## config.mk

```make
export PLATFORM = ihp-sg13g2
export DESIGN_NAME = stream_demux
export DESIGN_NICKNAME = d
export VERILOG_FILES = /design/src/rtl/demux_pkg.sv /design/src/rtl/demux_slot.sv /design/src/rtl/stream_demux.sv
export SDC_FILE = /design/constraint.sdc
export NUM_CORES = 1
export LEC_CHECK = 0
export BUFFER_PORTS_ARGS = -buffer_cell sg13g2_buf_2
export CAP_MARGIN = 20
export CORE_MARGIN = 20
export CORE_UTILIZATION = 45
export CTS_BUF_LIST = sg13g2_buf_16
export CTS_CLUSTER_DIAMETER = 60
export DETAILED_ROUTE_END_ITERATION = 16
export PLACE_DENSITY_LB_ADDON = 0.25
export SYNTH_ARGS = -nofsm -noshare
export SYNTH_HDL_FRONTEND = slang
export SYNTH_HIERARCHICAL = 1
export SYNTH_SLANG_ARGS = --single-unit
```

## constraint.sdc

```tcl
create_clock -name clk -period 2.1 [get_ports clk]
set_input_delay 0.42 -clock clk [delete_from_list [all_inputs] [get_ports clk]]
set_output_delay 0.42 -clock clk [all_outputs]
set_load 0.02 [all_outputs]
```

## src/rtl/demux_pkg.sv

```systemverilog
// Shared constants and helpers for the stream demultiplexer.
package demux_pkg;

    // Width of the accepted-word counter.
    localparam int XFER_CNT_WIDTH = 16;

    // Lowest bit of channel k inside a flat bus of w-bit channel words.
    function automatic int unsigned slice_lsb(input int unsigned k, input int unsigned w);
        return k * w;
    endfunction

endpackage

```

## src/rtl/demux_slot.sv

```systemverilog
// One demux output channel: a single valid/data register with load and drain
// control. An empty slot always holds zero data.
module demux_slot #(
    parameter int DAT_WIDTH = 8
) (
    input  logic                 clk,
    input  logic                 rst_n,
    input  logic                 load_i,   // upstream word is written into this slot
    input  logic                 ready_i,  // downstream accept for this slot
    input  logic [DAT_WIDTH-1:0] data_i,
    output logic                 valid_o,
    output logic [DAT_WIDTH-1:0] data_o
);

    logic                 valid_q, valid_d;
    logic [DAT_WIDTH-1:0] data_q,  data_d;
    logic                 drain;

    // ready_i only matters while the slot holds a word.
    assign drain = valid_q && ready_i;

    // Next state: a load wins over a drain, so a same-cycle drain+load keeps
    // the slot full with the new word; a drain alone empties and zeroes it.
    always_comb begin
        valid_d = valid_q;
        data_d  = data_q;
        if (load_i) begin
            valid_d = 1'b1;
            data_d  = data_i;
        end else if (drain) begin
            valid_d = 1'b0;
            data_d  = '0;
        end
    end

    // Slot state register; reset drops any held word.
    always_ff @(posedge clk or negedge rst_n) begin
        if (!rst_n) begin
            valid_q <= 1'b0;
            data_q  <= '0;
        end else begin
            valid_q <= valid_d;
            data_q  <= data_d;
        end
    end

    assign valid_o = valid_q;
    assign data_o  = data_q;

endmodule

```

## src/rtl/stream_demux.sv

```systemverilog
// Stream demultiplexer: routes each upstream word to one of 2**SEL_WIDTH
// single-register output channels, with per-channel valid/ready handshakes
// and a count of accepted words.
module stream_demux
    import demux_pkg::*;
#(
    parameter int DAT_WIDTH = 8,
    parameter int SEL_WIDTH = 4,
    localparam int N        = 2 ** SEL_WIDTH
) (
    input  logic                      clk,
    input  logic                      rst_n,
    input  logic                      in_valid,
    output logic                      in_ready,
    input  logic [DAT_WIDTH-1:0]      in_data,
    input  logic [SEL_WIDTH-1:0]      sel_in,
    output logic [N-1:0]              out_valid,
    input  logic [N-1:0]              out_ready,
    output logic [N*DAT_WIDTH-1:0]    demux_out,
    output logic [XFER_CNT_WIDTH-1:0] xfer_cnt
);

    logic                      accept;
    logic [N-1:0]              load_vec;
    logic [XFER_CNT_WIDTH-1:0] xfer_cnt_q, xfer_cnt_d;

    // Only the addressed channel can stall upstream, and only when it is
    // full and not being drained this cycle. Independent of in_valid.
    assign in_ready = !out_valid[sel_in] || out_ready[sel_in];
    assign accept   = in_valid && in_ready;

    generate
        for (genvar gi = 0; gi < N; gi++) begin : g_slot
            assign load_vec[gi] = accept && (sel_in == SEL_WIDTH'(gi));

            demux_slot #(
                .DAT_WIDTH (DAT_WIDTH)
            ) u_slot (
                .clk     (clk),
                .rst_n   (rst_n),
                .load_i  (load_vec[gi]),
                .ready_i (out_ready[gi]),
                .data_i  (in_data),
                .valid_o (out_valid[gi]),
                .data_o  (demux_out[slice_lsb(gi, DAT_WIDTH) +: DAT_WIDTH])
            );
        end
    endgenerate

    // Accepted-word counter advances once per accept and wraps naturally.
    always_comb begin
        xfer_cnt_d = xfer_cnt_q;
        if (accept) begin
            xfer_cnt_d = xfer_cnt_q + 1'b1;
        end
    end

    // Counter register.
    always_ff @(posedge clk or negedge rst_n) begin
        if (!rst_n) begin
            xfer_cnt_q <= '0;
        end else begin
            xfer_cnt_q <= xfer_cnt_d;
        end
    end

    assign xfer_cnt = xfer_cnt_q;

endmodule

```

==> impl_metrics.json, run 1 <==
{
  "netlist_instances": 735,
  "hold_violations": 0,
  "critPathMostFrequentCell": "buf_2",
  "grt_pass1_vias": 6319,
  "wl_per_cell_um": 30.67,
  "synth.avg_cell_area_um2": 18.47,
  "cts_tree": "built",
  "top_layer": "Metal4",
  "multiInputGateArea_um2": 4870,
  "final_cells": 1046,
  "worst_ep_required_time_ns": 1.68,
  "wl_metal3_um": 13740,
  "slew_headroom": 0.8608,
  "clkTransAtPathRegs_ns": 0.02,
  "yosysMostFrequentCell": "dfrbpq_1",
  "cp-start-kind": "input pin",
  "crit_arrival_ns": 1.55,
  "seqCellArea_um2": 7838,
  "post_dp_cell_area_um2": 15440,
  "worst_pin_slew_ns": 0.3490,
  "power.density_nw_per_um2": 612.4,
  "drtIter0Drc": 321,
  "syn-cell-area_um2": 13580,
  "synth-seq-area-share": 0.5772,
  "failed_checks": "fanout limit",
  "cts_max_level": 5,
  "synth_common_cells": "160 x dfrbpq_1, 134 x nand2_1, 131 x nand2b_1",
  "yosys.area.top_type": "dfrbpq_1",
  "metal2_length_um": 17450,
  "synth_top_flop_cell": "dfrbpq_1",
  "setup.worst_path.class": "in -> out",
  "core_um2": 29470,
  "cts_setup_buffers": 0,
  "die_h_um": 213.7,
  "cp_cell_sequence": "buf_2, buf_8, mux4_1, a22oi_1, and2_1, and2_1, buf_2, inv_1, buf_2",
  "status": "finished with violations",
  "cts-root-buf": "buf_16",
  "dp.cells": 997,
  "setup_tns_ns": 0,
  "clock_sinks": 160,
  "ys_warn_count": 19,
  "wl_um": 32090,
  "nFillCells": 1517,
  "total_leakage_power_nw": 877.1,
  "n_antenna_cell": 0,
  "worstSkewPairLatency_ns": 0.30,
  "grt-ovfl-total": 0,
  "slew_viol_final": 0,
  "final_nets": 1079,
  "rsz0062_at_grt": "no",
  "drc": 0,
  "die_x_um": 213.7,
  "die-area_um2": 45670,
  "synth.top_cell.area_share": 0.5772,
  "end_kind": "output pin",
  "finalCritPeriodShare": 0.9378,
  "gp_congestion": 0.5305,
  "synth_area_leaders": "dfrbpq_1 58%, nand2b_1 8.8%, o21ai_1 8.6%, nand2_1 7.2%, buf_8 3.1%",
  "ys_ff_latch": 160,
  "slowest_delay_ns": 0.22,
  "cp_max_fo": 8,
  "vias_per_cell": 5.938,
  "metal4WireLength_um": 894,
  "maxCapViolCount": 0,
  "drv_fanout": 1,
  "hold_path_class": "reg -> reg",
  "ir_drop_uv": 8754,
  "top_level_ports": 192,
  "cts_buffers": 49,
  "setup_viol": 0,
  "grt_usage": 0.09287,
  "syn_nets": 766,
  "clock_skew_ns": 0.02395,
  "design_area_um2": 17660,
  "drive_gt1_frac": 0.2476,
  "placementRows": 45,
  "via_count": 6211,
  "start_util": 0.4607,
  "max_freq_mhz": 507.8,
  "cp_top_family": "buffers and inverters",
  "cp_slowest_cell": "mux4_1",
  "antenna_found_initial": 0,
  "grt_pass1_wl_um": 47130,
  "grt_max_degree": 17,
  "crit_buf_inv": 5,
  "yosysUniqueCellTypes": 28,
  "drtAntennaViolNets": 0,
  "first_pass_iters": 4,
  "dp_hpwl_um": 24950,
  "portBuffers": 191,
  "nWellTaps": 0,
  "synthToLayoutAreaGrowth_pct": 30.08,
  "min_period_ns": 1.969,
  "clk_path_buf_depth": 3
}
[logic make-up after synthesis]
family          Yosys count  synth area share
buf+inv                  61           0.06414
flops                   160            0.5772
mux                       8           0.02245
simple gates            326            0.2047
compound gates          164            0.1144
xor+xnor                 16           0.01710
[metrics by stage]
stage / power, mW / utilization / hold slack, ns / worst slack, ns
final: 10.82 / 0.5993 / 0.2769 / 0.1306
after detailed placement: 6.312 / 0.5238 / 0.2711 / -0.04922
after global routing: 11.15 / 0.5993 / 0.2149 / 0.06745
after global placement: 6.297 / 0.5238 / 0.2672 / -0.04607
after floorplan: 5.661 / - / 0.3159 / 0.1834
after CTS: 10.88 / 0.5992 / 0.2762 / 0.07429
[power by group]
part | internal (mW) | switching, mW
combinational | 0.508 | 0.727
sequential | 4.81 | 0.217
clock | 3.37 | 1.18
[sequential cells by signal (all words and copies together) (netlist names)]
signal and flops:
g_slot.u_slot/data_o 128, xfer_cnt 16, g_slot.u_slot/valid_o 16
[cells in the final DEF, fill, tap and decap left out]
cell type  instances
dfrbpq_1         160
and2_1            21
xor2_1            16
nand2_1          134
buf_2            205
nor4_2             1
nand2_2            1
nand4_1            5
buf_8              3
nor2_1             1
buf_16            49
nand2b_1         131
buf_1             97
nor2b_1            2
nor4_1             7
nand3b_1           1
or2_1              1
a21oi_1           16
a21o_1            16
o21ai_1          128
mux4_1             8
nor3_1             8
and4_1             3
inv_1             18
nand3_1            7
a22oi_1            4
and3_1             3
[cell type report]
cell class / count / share of cell area
multi-input combinational: 514 / 0.2757
timing repair buffer: 305 / 0.1492
sequential: 160 / 0.4438
inverter: 18 / 0.005547
clock buffer: 49 / 0.1258
[worst paths after layout]
| path | startpoint | end | slack, ns | cells past startpoint |
|---|---|---|---|---|
| hold reg to reg | xfer_cnt[15] | xfer_cnt[15] | 0.28 | 1 |
| max in group asynchronous | rst_n | g_slot[3].u_slot/valid_o | 1.08 | 4 |
| hold / removal | xfer_cnt[15] | xfer_cnt[15] | 0.28 | 1 |
| setup reg to reg | g_slot[10].u_slot/valid_o | g_slot[4].u_slot/data_o[2] | 0.41 | 10 |
| setup / recovery | sel_in[0] | in_ready | 0.13 | 9 |
| min in group asynchronous | rst_n | g_slot[4].u_slot/data_o[7] | 0.38 | 1 |
[routing by layer]
layer | vias up | track usage
Metal5 | - | 0
Metal2 | 2878 | 0.2366
Metal1 | 3221 | -
Metal3 | 112 | 0.1450
Metal4 | 0 | 0
[what timing repair did]
item                       in CTS  in global routing
setup endpoints to repair       0                  1
hold buffers                    0                  0
resized for setup               0                  1
No activity file was read; power rests on OpenSTA's default activity.
==> run 2: changes to the inputs <==
CORE_ASPECT_RATIO = 0.5   (was not set)
clock period = 2.3 ns   (was 2.1 ns; I/O delays follow)
==> impl_metrics.json, run 2 (same netlist as run 1, synthesis figures left out) <==
{
  "status": "finished with violations",
  "failed_checks": "fanout limit",
  "drc": 0,
  "max_freq_mhz": 472.3,
  "clk_path_buf_depth": 3,
  "worst_pin_slew_ns": 0.4077,
  "cts_max_level": 5,
  "final_cell_mix": "200 x buf_2, 160 x dfrbpq_1, 134 x nand2_1",
  "antenna_found_initial": 0,
  "portBuffers": 191,
  "crit_buf_inv": 5,
  "via_count": 6238,
  "power.density_nw_per_um2": 565.1,
  "n_antenna_cell": 0,
  "r2r_slack_ns": 0.57,
  "cp-start-kind": "input pin",
  "die_x_um": 285.7,
  "slowest_delay_ns": 0.25,
  "setup.worst_path.class": "in -> out",
  "grt_max_degree": 17,
  "cp_top_family": "buffers and inverters",
  "largest_reg_flops": 128,
  "total_leakage_power_nw": 837.0,
  "ctsResizeCount": 0,
  "core_um2": 28740,
  "cp_cell_sequence": "buf_2, buf_1, mux4_1, a22oi_1, and2_1, and2_1, buf_1, inv_1, buf_2",
  "hold_path_class": "reg -> reg",
  "die-area_um2": 46510,
  "holdPathStages": 1,
  "clock_sinks": 160,
  "drtIter0Drc": 397,
  "finalCritPeriodShare": 0.9205,
  "cts-root-buf": "buf_16",
  "top_level_ports": 192,
  "hold_path_end": "xfer_cnt[15]",
  "grt_pass1_wl_um": 48180,
  "worst_ep_required_time_ns": 1.84,
  "slew_headroom": 0.8374,
  "grt_usage": 0.09125,
  "gp_congestion": 0.4920,
  "clock_skew_ns": 0.005817,
  "grt_pass1_vias": 6339,
  "hold_buffers": 0,
  "cts_tree": "built",
  "first_pass_iters": 4,
  "rsz0062_at_grt": "no",
  "setup_viol": 0,
  "vias_per_cell": 6.010,
  "dp_hpwl_um": 25150,
  "r2r-end": "g_slot[7].u_slot/data_o[6]",
  "power_mw": 9.926,
  "final_common_cell": "buf_2",
  "cp_max_fo": 8,
  "end_kind": "output pin",
  "drv_fanout": 1,
  "cp_slowest_cell": "mux4_1",
  "whs_ns": 0.2735,
  "nWellTaps": 0,
  "nFillCells": 1444,
  "ir_drop_uv": 10690,
  "hold_violations": 0,
  "slew_viol_final": 0,
  "setup_tns_ns": 0,
  "worstSkewPairLatency_ns": 0.28,
  "die_h_um": 162.8,
  "placementRows": 31,
  "drive_gt1_frac": 0.2428,
  "clkTransAtPathRegs_ns": 0.02,
  "worstHoldStart": "xfer_cnt[15]",
  "grt-ovfl-total": 0,
  "cts_setup_buffers": 0,
  "crit_arrival_ns": 1.66,
  "r2r.worst_path.cells": 11,
  "wl_um": 32500,
  "final_nets": 1071,
  "rr_startpoint": "g_slot[11].u_slot/valid_o",
  "drtAntennaViolNets": 0,
  "maxCapViolCount": 0,
  "cts_buffers": 49,
  "min_period_ns": 2.117,
  "wl_per_cell_um": 31.31,
  "synthToLayoutAreaGrowth_pct": 29.34,
  "start_util": 0.4724
}
## run 2: area by class of cell
class	instances	area, um2	share of cell area
clock buffer	49	2223	0.1265
timing repair buffer	297	2535	0.1443
sequential	160	7838	0.4463
multi-input combinational	514	4870	0.2773
inverter	18	97.98	0.005579
## run 2: metrics by stage
step	util	std cells	worst slack [ns]	area (um2)
finish	0.6111	1038	0.1828	17560
global placement	0.5335	988	0.1389	15330
detailed placement	0.5337	989	0.07090	15340
floorplan	-	735	0.3434	13580
CTS	0.6111	1038	0.1853	17560
global route	0.6111	1038	0.1059	17560
## run 2: worst max-delay path by stage
stage / start / end / slack, ns / cells past startpoint
global route: sel_in[0] / in_ready / 0.11 / 9
finish: sel_in[0] / in_ready / 0.18 / 9
detailed placement: sel_in[0] / g_slot[7].u_slot/data_o[6] / 0.07 / 13
global placement: sel_in[0] / g_slot[9].u_slot/data_o[2] / 0.14 / 12
floorplan: sel_in[0] / g_slot[13].u_slot/data_o[3] / 0.34 / 10
CTS: sel_in[0] / in_ready / 0.19 / 9
## run 2: where the power goes
group          total (mW)  internal [mW]  switching [mW]
logic                1.13          0.459           0.675
clock network        4.19           3.08            1.11
registers            4.60           4.39           0.206
total                9.93           7.94            1.99
## run 2: worst register-to-register path: stages, from the launching register on
cell and delay, ns:
dfrbpq_1 0.23, mux4_1 0.21, a22oi_1 0.10, nand2_2 0.09, and2_1 0.11, buf_1 0.15, nor3_1 0.24, buf_8 0.14
buf_1 0.13, buf_1 0.09, nand2_1 0.05, o21ai_1 0.05
## run 2: routing by layer
metal | wire length [um] | up-vias | track usage
Metal5 | 0 | - | 0
Metal1 | - | 3199 | -
Metal3 | 13260 | 97 | 0.1350
Metal4 | 608 | 0 | 0
Metal2 | 18640 | 2942 | 0.2427
==> run 3: changes to the inputs <==
CORE_ASPECT_RATIO = 1.25   (was 0.5)
SKIP_CTS_REPAIR_TIMING = 1   (was not set)
==> impl_metrics.json, run 3 (same netlist as run 1, synthesis figures left out) <==
{
  "status": "finished with violations",
  "failed_checks": "fanout limit",
  "switchingPower_mw": 1.954,
  "finalCritPeriodShare": 0.9069,
  "grt-ovfl-total": 0,
  "power_mw": 9.890,
  "largest_reg_flops": 128,
  "core_um2": 29300,
  "cts_buffers": 49,
  "gp_congestion": 0.5691,
  "worstSkewPairLatency_ns": 0.29,
  "drive_gt1_frac": 0.2510,
  "pwr-share-seq": 0.465,
  "first_pass_iters": 4,
  "cell_internal_pwr_mw": 7.934,
  "vias_per_cell": 5.851,
  "cts_max_level": 5,
  "via_count": 6038,
  "clk_path_buf_depth": 3,
  "r2r-end": "g_slot[5].u_slot/data_o[1]",
  "cp_top_family": "buffers and inverters",
  "holdPathStages": 1,
  "final_nets": 1065,
  "cp_slowest_cell": "mux4_1",
  "r2r_slack_ns": 0.52,
  "synthToLayoutAreaGrowth_pct": 29.05,
  "postLayoutCoreUtil": 0.5980,
  "grt_max_degree": 17,
  "wl_per_cell_um": 31.50,
  "dp_hpwl_um": 25480,
  "clock_sinks": 160,
  "nWellTaps": 0,
  "end_kind": "output pin",
  "power.density_nw_per_um2": 564.4,
  "die_h_um": 234.2,
  "setup.worst_path.class": "in -> out",
  "comb_power_share": 0.114,
  "clock_skew_ns": 0.005309,
  "drtAntennaViolNets": 0,
  "drv_fanout": 1,
  "crit_buf_inv": 4,
  "setup_viol": 0,
  "seqCellArea_um2": 7838,
  "n_antenna_cell": 0,
  "drtIter0Drc": 346,
  "grt_pass1_vias": 6268,
  "hold_path_class": "reg -> reg",
  "hold_path_end": "xfer_cnt[15]",
  "design_area_um2": 17520,
  "cts-root-buf": "buf_16",
  "max_freq_mhz": 479.4,
  "r2r.worst_path.cells": 11,
  "clkTransAtPathRegs_ns": 0.02,
  "die_x_um": 195.4,
  "grt_usage": 0.09424,
  "die-area_um2": 45760,
  "slew_headroom": 0.8415,
  "rsz0062_at_grt": "no",
  "cp_cell_sequence": "buf_2, buf_4, mux4_1, a22oi_1, and2_1, and2_1, inv_1, buf_2",
  "drc": 0,
  "portBuffers": 191,
  "slew_viol_final": 0,
  "total_leakage_power_nw": 873.7,
  "cts_tree": "built",
  "cp_max_fo": 6,
  "worst_ep_required_time_ns": 1.84,
  "multiInputGateArea_um2": 4870,
  "cp-start-kind": "input pin",
  "worst_pin_slew_ns": 0.3974,
  "rr_startpoint": "g_slot[6].u_slot/valid_o",
  "final_common_cell": "buf_2",
  "ir_drop_uv": 5594,
  "worstHoldStart": "xfer_cnt[15]",
  "crit_arrival_ns": 1.63,
  "min_period_ns": 2.086,
  "pwr-share-clk": 0.422,
  "slowest_delay_ns": 0.25,
  "nFillCells": 1503,
  "post_dp_cell_area_um2": 15300,
  "antenna_found_initial": 0,
  "hold_violations": 0,
  "start_util": 0.4634,
  "maxCapViolCount": 0,
  "swShare": 0.1976,
  "wl_um": 32510,
  "placementRows": 50,
  "top_level_ports": 192,
  "grt_pass1_wl_um": 48020,
  "final_cell_mix": "207 x buf_2, 160 x dfrbpq_1, 134 x nand2_1"
}
run 3: cell types whose count changed in the layout (fill, tap and decap cells not counted), sizes merged:
cell,delta
buf,-6
run 3: cell type report:
| cell class | count | share of cell area |
|---|---|---|
| sequential | 160 | 0.4473 |
| multi-input combinational | 514 | 0.2779 |
| timing repair buffer | 291 | 0.1424 |
| clock buffer | 49 | 0.1268 |
| inverter | 18 | 0.005591 |
run 3: power groups by stage:
stage               Sequential [mW]  Combinational (mW)  Clock (mW)
floorplan                      4.83               0.340           0
global placement               4.62                1.12           0
detailed placement             4.62                1.14           0
CTS                            4.60                1.14        4.18
global route                   4.64                1.22        4.31
finish                         4.59                1.12        4.17
run 3: per-stage QoR:
step                setup TNS [ns]  hold WS [ns]  std cells  worst slack (ns)
finish                           0        0.2829       1032            0.2142
global route                     0        0.2994       1032           0.07315
CTS                              0        0.2804       1032            0.1650
detailed placement         -0.2222        0.2749        983          -0.06415
global placement                 0        0.2727        982           0.06591
floorplan                        0        0.3159        735            0.3434
run 3: worst max path at each step:
stage | from | to | slack [ns] | depth (start not counted)
floorplan | sel_in[0] | g_slot[13].u_slot/data_o[3] | 0.34 | 10
global placement | sel_in[0] | g_slot[11].u_slot/data_o[4] | 0.07 | 12
detailed placement | sel_in[0] | g_slot[5].u_slot/data_o[0] | -0.06 | 13
CTS | sel_in[0] | in_ready | 0.16 | 8
global route | sel_in[0] | g_slot[5].u_slot/data_o[0] | 0.07 | 13
finish | sel_in[0] | in_ready | 0.21 | 8
run 3: routing by layer:
layer   track usage  routed length [um]  part of all wire
Metal2       0.2466               18310              0.56
Metal3       0.1426               13850              0.43
Metal4            0                 352             0.011
Metal5            0                   0                 0
